File: src/rtl/eq_mac_sched.sv
// eq_mac_sched: tap/band sequencer for one shared left/right MAC pair.
//
// Walks the five band filters in the order LP, B1, B2, B3, HP, issuing one
// tap per cycle with no bubbles. It then delays the issue-stage flags by
// MAC_LAT cycles, so that the accumulate controls line up with the MAC
// output stage.
//
// Ports
//   clk, rst    : rising-edge clock; synchronous active-high reset
//   start       : one-cycle pulse, a new sample pair is in the queues
//   seq_en      : queues full and valid; its fall cancels a run
//   smpl_addr   : queue read index (tap) of the issued tap
//   coeff_addr  : coefficient ROM address, band*TAPS + tap
//   band        : band being issued (0=LP .. 4=HP)
//   hf_sel      : issued tap reads the high-frequency queue (band >= 3)
//   tap_vld     : issue strobe; the four issue fields are zero while it is low
//   acc_en      : MAC accumulate enable (MAC output stage)
//   acc_clr     : load instead of add (first tap of a band)
//   res_wr      : capture the accumulator into the result register of res_band
//   res_band    : band index qualifying res_wr
//   busy        : FSM not idle
//   done        : one-cycle pulse after the fifth band result is written
//   abort       : one-cycle pulse when seq_en drops during a run
//   overrun     : sticky, a start arrived while busy and was dropped
//
// Handshake: start is accepted only in IDLE with seq_en high. A start seen
// while busy is dropped and recorded in overrun.
module eq_mac_sched #(
   parameter int TAPS    = 1021,
   parameter int MAC_LAT = 2
) (
   input  logic        clk,
   input  logic        rst,
   input  logic        start,
   input  logic        seq_en,
   output logic [9:0]  smpl_addr,
   output logic [12:0] coeff_addr,
   output logic [2:0]  band,
   output logic        hf_sel,
   output logic        tap_vld,
   output logic        acc_en,
   output logic        acc_clr,
   output logic        res_wr,
   output logic [2:0]  res_band,
   output logic        busy,
   output logic        done,
   output logic        abort,
   output logic        overrun
);

   localparam logic [1:0] S_IDLE  = 2'd0;
   localparam logic [1:0] S_RUN   = 2'd1;
   localparam logic [1:0] S_DRAIN = 2'd2;
   localparam logic [1:0] S_DONE  = 2'd3;

   localparam logic [9:0] TAP_LAST   = 10'(TAPS - 1);
   localparam logic [2:0] BAND_LAST  = 3'd4;
   localparam logic [2:0] DRAIN_LAST = 3'(MAC_LAT);

   logic [1:0]  state;
   logic [9:0]  tap_idx;
   logic [2:0]  band_idx;
   logic [12:0] coeff_base;
   logic [2:0]  drain_cnt;

   logic [MAC_LAT-1:0] p_vld;
   logic [MAC_LAT-1:0] p_first;
   logic [MAC_LAT-1:0] p_last;
   logic [2:0]         p_band [MAC_LAT];

   logic issue;
   logic issue_first;
   logic issue_last;
   logic flush;

   assign issue       = (state == S_RUN);
   assign issue_first = (tap_idx == 10'd0);
   assign issue_last  = (tap_idx == TAP_LAST);
   // Losing seq_en mid-run cancels everything still in flight.
   assign flush       = ((state == S_RUN) || (state == S_DRAIN)) && !seq_en;

   // Issue-stage outputs are forced to zero outside RUN.
   assign tap_vld    = issue;
   assign smpl_addr  = issue ? tap_idx : 10'd0;
   assign coeff_addr = issue ? coeff_base : 13'd0;
   assign band       = issue ? band_idx : 3'd0;
   assign hf_sel     = issue && (band_idx >= 3'd3);
   assign busy       = (state != S_IDLE);
   assign done       = (state == S_DONE);
   assign acc_en     = p_vld[MAC_LAT-1];
   assign acc_clr    = p_vld[MAC_LAT-1] & p_first[MAC_LAT-1];

   always_ff @(posedge clk) begin
      if (rst) begin
         state      <= S_IDLE;
         tap_idx    <= 10'd0;
         band_idx   <= 3'd0;
         coeff_base <= 13'd0;
         drain_cnt  <= 3'd0;
         abort      <= 1'b0;
         overrun    <= 1'b0;
      end else begin
         abort <= 1'b0;
         if (start && busy) overrun <= 1'b1;
         case (state)
            S_IDLE: begin
               if (start && seq_en) begin
                  state      <= S_RUN;
                  tap_idx    <= 10'd0;
                  band_idx   <= 3'd0;
                  coeff_base <= 13'd0;
               end
            end
            S_RUN: begin
               if (!seq_en) begin
                  state <= S_IDLE;
                  abort <= 1'b1;
               end else begin
                  // Bands are laid out back to back in the ROM, so the address
                  // band*TAPS + tap is a plain running count.
                  coeff_base <= coeff_base + 13'd1;
                  if (issue_last) begin
                     tap_idx  <= 10'd0;
                     band_idx <= band_idx + 3'd1;
                     if (band_idx == BAND_LAST) begin
                        state     <= S_DRAIN;
                        drain_cnt <= 3'd0;
                     end
                  end else begin
                     tap_idx <= tap_idx + 10'd1;
                  end
               end
            end
            S_DRAIN: begin
               if (!seq_en) begin
                  state <= S_IDLE;
                  abort <= 1'b1;
               end else if (drain_cnt == DRAIN_LAST) begin
                  state <= S_DONE;
               end else begin
                  drain_cnt <= drain_cnt + 3'd1;
               end
            end
            S_DONE:  state <= S_IDLE;
            default: state <= S_IDLE;
         endcase
      end
   end

   // MAC_LAT-deep flag pipeline. Stage MAC_LAT-1 is the MAC output stage.
   always_ff @(posedge clk) begin
      if (rst || flush) begin
         p_vld    <= '0;
         p_first  <= '0;
         p_last   <= '0;
         for (int i = 0; i < MAC_LAT; i++) p_band[i] <= 3'd0;
         res_wr   <= 1'b0;
         res_band <= 3'd0;
      end else begin
         p_vld[0]   <= issue;
         p_first[0] <= issue & issue_first;
         p_last[0]  <= issue & issue_last;
         p_band[0]  <= issue ? band_idx : 3'd0;
         for (int i = 1; i < MAC_LAT; i++) begin
            p_vld[i]   <= p_vld[i-1];
            p_first[i] <= p_first[i-1];
            p_last[i]  <= p_last[i-1];
            p_band[i]  <= p_band[i-1];
         end
         // The result is captured one cycle after the last tap has been added.
         res_wr   <= p_vld[MAC_LAT-1] & p_last[MAC_LAT-1];
         res_band <= (p_vld[MAC_LAT-1] & p_last[MAC_LAT-1]) ? p_band[MAC_LAT-1] : 3'd0;
      end
   end

endmodule

File: config.mk
export PLATFORM = ihp-sg13g2
export DESIGN_NAME = eq_mac_sched
export DESIGN_NICKNAME = d
export VERILOG_FILES = /design/src/rtl/eq_mac_sched.sv
export SDC_FILE = /design/constraint.sdc
export NUM_CORES = 1
export LEC_CHECK = 0
export BUFFER_PORTS_ARGS = -buffer_cell sg13g2_buf_2
export CAP_MARGIN = 20
export CORE_MARGIN = 25
export CORE_UTILIZATION = 54
export CTS_BUF_LIST = sg13g2_buf_8
export CTS_CLUSTER_SIZE = 5
export DETAILED_ROUTE_END_ITERATION = 10
export GPL_TIMING_DRIVEN = 0
export PLACE_DENSITY = 0.83
export SETUP_SLACK_MARGIN = 0.15
export SYNTH_ARGS = -nofsm -noshare
export SYNTH_HDL_FRONTEND = slang
export SYNTH_SLANG_ARGS = --single-unit
export TNS_END_PERCENT = 100
File: constraint.sdc
create_clock -name clk -period 1.9 [get_ports clk]
set_input_delay 0.095 -clock clk [delete_from_list [all_inputs] [get_ports clk]]
set_output_delay 0.095 -clock clk [all_outputs]
set_load 0.05 [all_outputs]
==> flow_summary.ini <==
[routing]
wl_metal4_um = 141
viasPerCell = 5.08
wl_per_cell_um = 21.2
drc = 0
wl_metal2_um = 4510
detail-route-antenna-nets = 0
drt_pre_antenna_iters = 4
drt_wl_total_um = 7670
metal3WireLength_um = 3020
vias = 1839
drt_iter0_drc = 166

[sta]
relSlewSlack_pct = 87.6
setup-violations-final = 0
slew_viol_final = 0
drv_fanout = 0
grt_setup_unrepaired = no
period_minus_slack_ns = 1.59
setup_slack_ns = 0.315
worst_pin_slew_ns = 0.311
skew_ns = 0.00212
fin_tns_setup_ns = 0
fmax_mhz = 631
timing.final.crit_share_pct = 83.4
finalHoldViolCount = 0

[pwr]
vdd_ir_drop_max_mv = 3.05
leakage_nw = 177
powerDensity_mw_per_mm2 = 390

[layout]
n_antenna_cell = 0
regArea_mm2 = 0.00240
drive_gt1_share_pct = 17.1
final_cell_mix = 49 x dfrbpq_1, 49 x tiehi, 46 x and2_1
fill_cells = 373
multi_input_area_mm2 = 0.00183
layout.nets = 361
syn2layout_area_growth_pct = 23.6

[synthesis]
ys_ff_latch = 49
yosysSeqAreaShare_pct = 55.1
netlist_instances = 249
yosysWarnings = 1
netlist_area_mm2 = 0.00436
synth_cell_types = 34
ys.flop_type = dfrbpq_1
syn-mean-instance-area_um2 = 17.5

[global_routing]
grt-ovfl-total = 0
groute.usage.overall_pct = 5.54
grt_max_degree = 9
antenna_found_initial = 0
grt_pass1_vias = 1872
grt_first_pass_wirelength_um = 12100

[clock_tree]
clk_latency_ns = 0.17
cts-root-buf = buf_8
htree_num_levels = 3
clk_pin_slew_worst_paths_ns = 0.03
cts_made_buffers = 9
clock_sinks = 49
cts_buffer_depth = 2
cts_tree = built

[die]
n_tap_cell = 0
chipWidth_um = 140
fp.dieH_um = 140
rows = 23
core_area_mm2 = 0.00776
start_util_pct = 56.1
num_io_pins = 42
die_area_mm2 = 0.0195

[min_path]
min_path_cells = 3
hold_class = input port to flip-flop

[critical_path]
r2r_cells = 8
start_kind = flip-flop
critPathMaxFanout = 8
crit_required_ns = 1.80
crit_arrival_ns = 1.49
end_kind = output pin
path_class = flip-flop to output pin

[outcome]
status = completed

[placement]
gp_congestion = 0.503
dp_hpwl_um = 6090
dp_worst_setup_slack_ns = 0.336
io_buffers = 39

[run]
maxCapViolCount = 0
==> per-layer routing <==
metal / part of all wire [%] / GRT usage (%)
Metal5: 0 / 0
Metal3: 39 / 7.86
Metal2: 59 / 15.2
Metal4: 1.8 / 0
==> power breakdown <==
part	internal (mW)	total, mW	switching [mW]
combinational	0.0184	0.0739	0.0554
clock	0.360	0.617	0.257
sequential	1.40	1.41	0.00436
==> synthesized netlist by cell type, types with 2 or more instances <==
| library cell | count | area share (%) |
|---|---|---|
| nor2_1 | 32 | 5.3 |
| xnor2_1 | 8 | 2.7 |
| or3_1 | 3 | 0.87 |
| nand3_1 | 13 | 2.7 |
| nand2b_1 | 2 | 0.42 |
| nor3_1 | 4 | 0.83 |
| and4_1 | 3 | 1.0 |
| a21o_1 | 2 | 0.58 |
| nor2b_1 | 5 | 1.0 |
| nor2_2 | 2 | 0.50 |
| and2_1 | 46 | 9.6 |
| buf_1 | 5 | 0.83 |
| o21ai_1 | 7 | 1.5 |
| a21oi_1 | 11 | 2.3 |
| a22oi_1 | 2 | 0.50 |
| nand2b_2 | 2 | 0.67 |
| dfrbpq_1 | 49 | 55 |
| and3_1 | 6 | 1.7 |
| or2_1 | 4 | 0.83 |
| nand2_1 | 9 | 1.5 |
| xor2_1 | 11 | 3.7 |
| inv_1 | 5 | 0.62 |
| nor4_1 | 3 | 0.75 |
| nand4_1 | 5 | 1.2 |
==> through the flow <==
stage	utilization [%]	hold WS, ns	std cells	cell area (µm²)	total power [mW]
after global placement	65.2	0.245	336	5060	1.49
final	69.4	0.119	362	5390	2.10
after CTS	69.4	0.110	362	5380	2.11
after global routing	69.4	0.112	362	5390	2.17
after detailed placement	66.1	0.250	346	5130	1.49
after floorplan	-	0.215	297	4700	1.47
==> critical path, cell delays in order, from the launching register on <==
cell      delay, ns
dfrbpq_1       0.21
nand2b_1       0.10
buf_2          0.09
buf_1          0.16
inv_2          0.08
buf_2          0.15
buf_1          0.12
buf_1          0.15
and2_1         0.12
buf_2          0.14
==> sequential cells by signal, indices dropped and copies added (netlist names) <==
signal,flops
abort,1
band_idx,3
coeff_base,13
drain_cnt,3
overrun,1
p_band,6
p_first,2
p_last,2
p_vld,2
res_band,3
res_wr,1
state,2
tap_idx,10
==> final timing paths <==
check	slack (ns)	end	startpoint
worst max-delay path	0.31	coeff_addr[8]	state[1]$_SDFFE_PP0P_
worst min-delay path	0.12	overrun$_SDFFE_PP0P_	start
worst max register to register	0.50	res_band[2]$_SDFF_PP0_	state[1]$_SDFFE_PP0P_
worst min register to register	0.26	p_vld[1]$_SDFF_PP0_	p_vld[0]$_SDFF_PP0_
==> area by class of cell <==
type	count	share of cell area, %
Buffer	8	1.55
Clock inverter	7	0.708
Multi-Input combinational cell	185	34.0
Clock buffer	9	3.94
Tie cell	49	6.60
Inverter	6	0.640
Timing Repair Buffer	49	7.99
Sequential cell	49	44.6
==> kinds of logic (layout without fill, tap and decap cells) <==
kind of cell | after synthesis | after routing | share of synthesized area [%]
AO/OA/AOI/OAI | 23 | 23 | 5.16
buffers and inverters | 14 | 79 | 2.71
other | 1 | 49 | 0.167
XOR/XNOR | 19 | 19 | 6.33
flip-flops | 49 | 49 | 55.1
AND/OR/NAND/NOR | 143 | 143 | 30.5
==> what timing repair did <==
action,CTS,global route
resized for setup,1,1
setup endpoints to repair,2,8
hold buffers,0,0
pin swaps,0,0
setup buffers,0,0
Note: power is estimated with default switching activity, not from simulation.
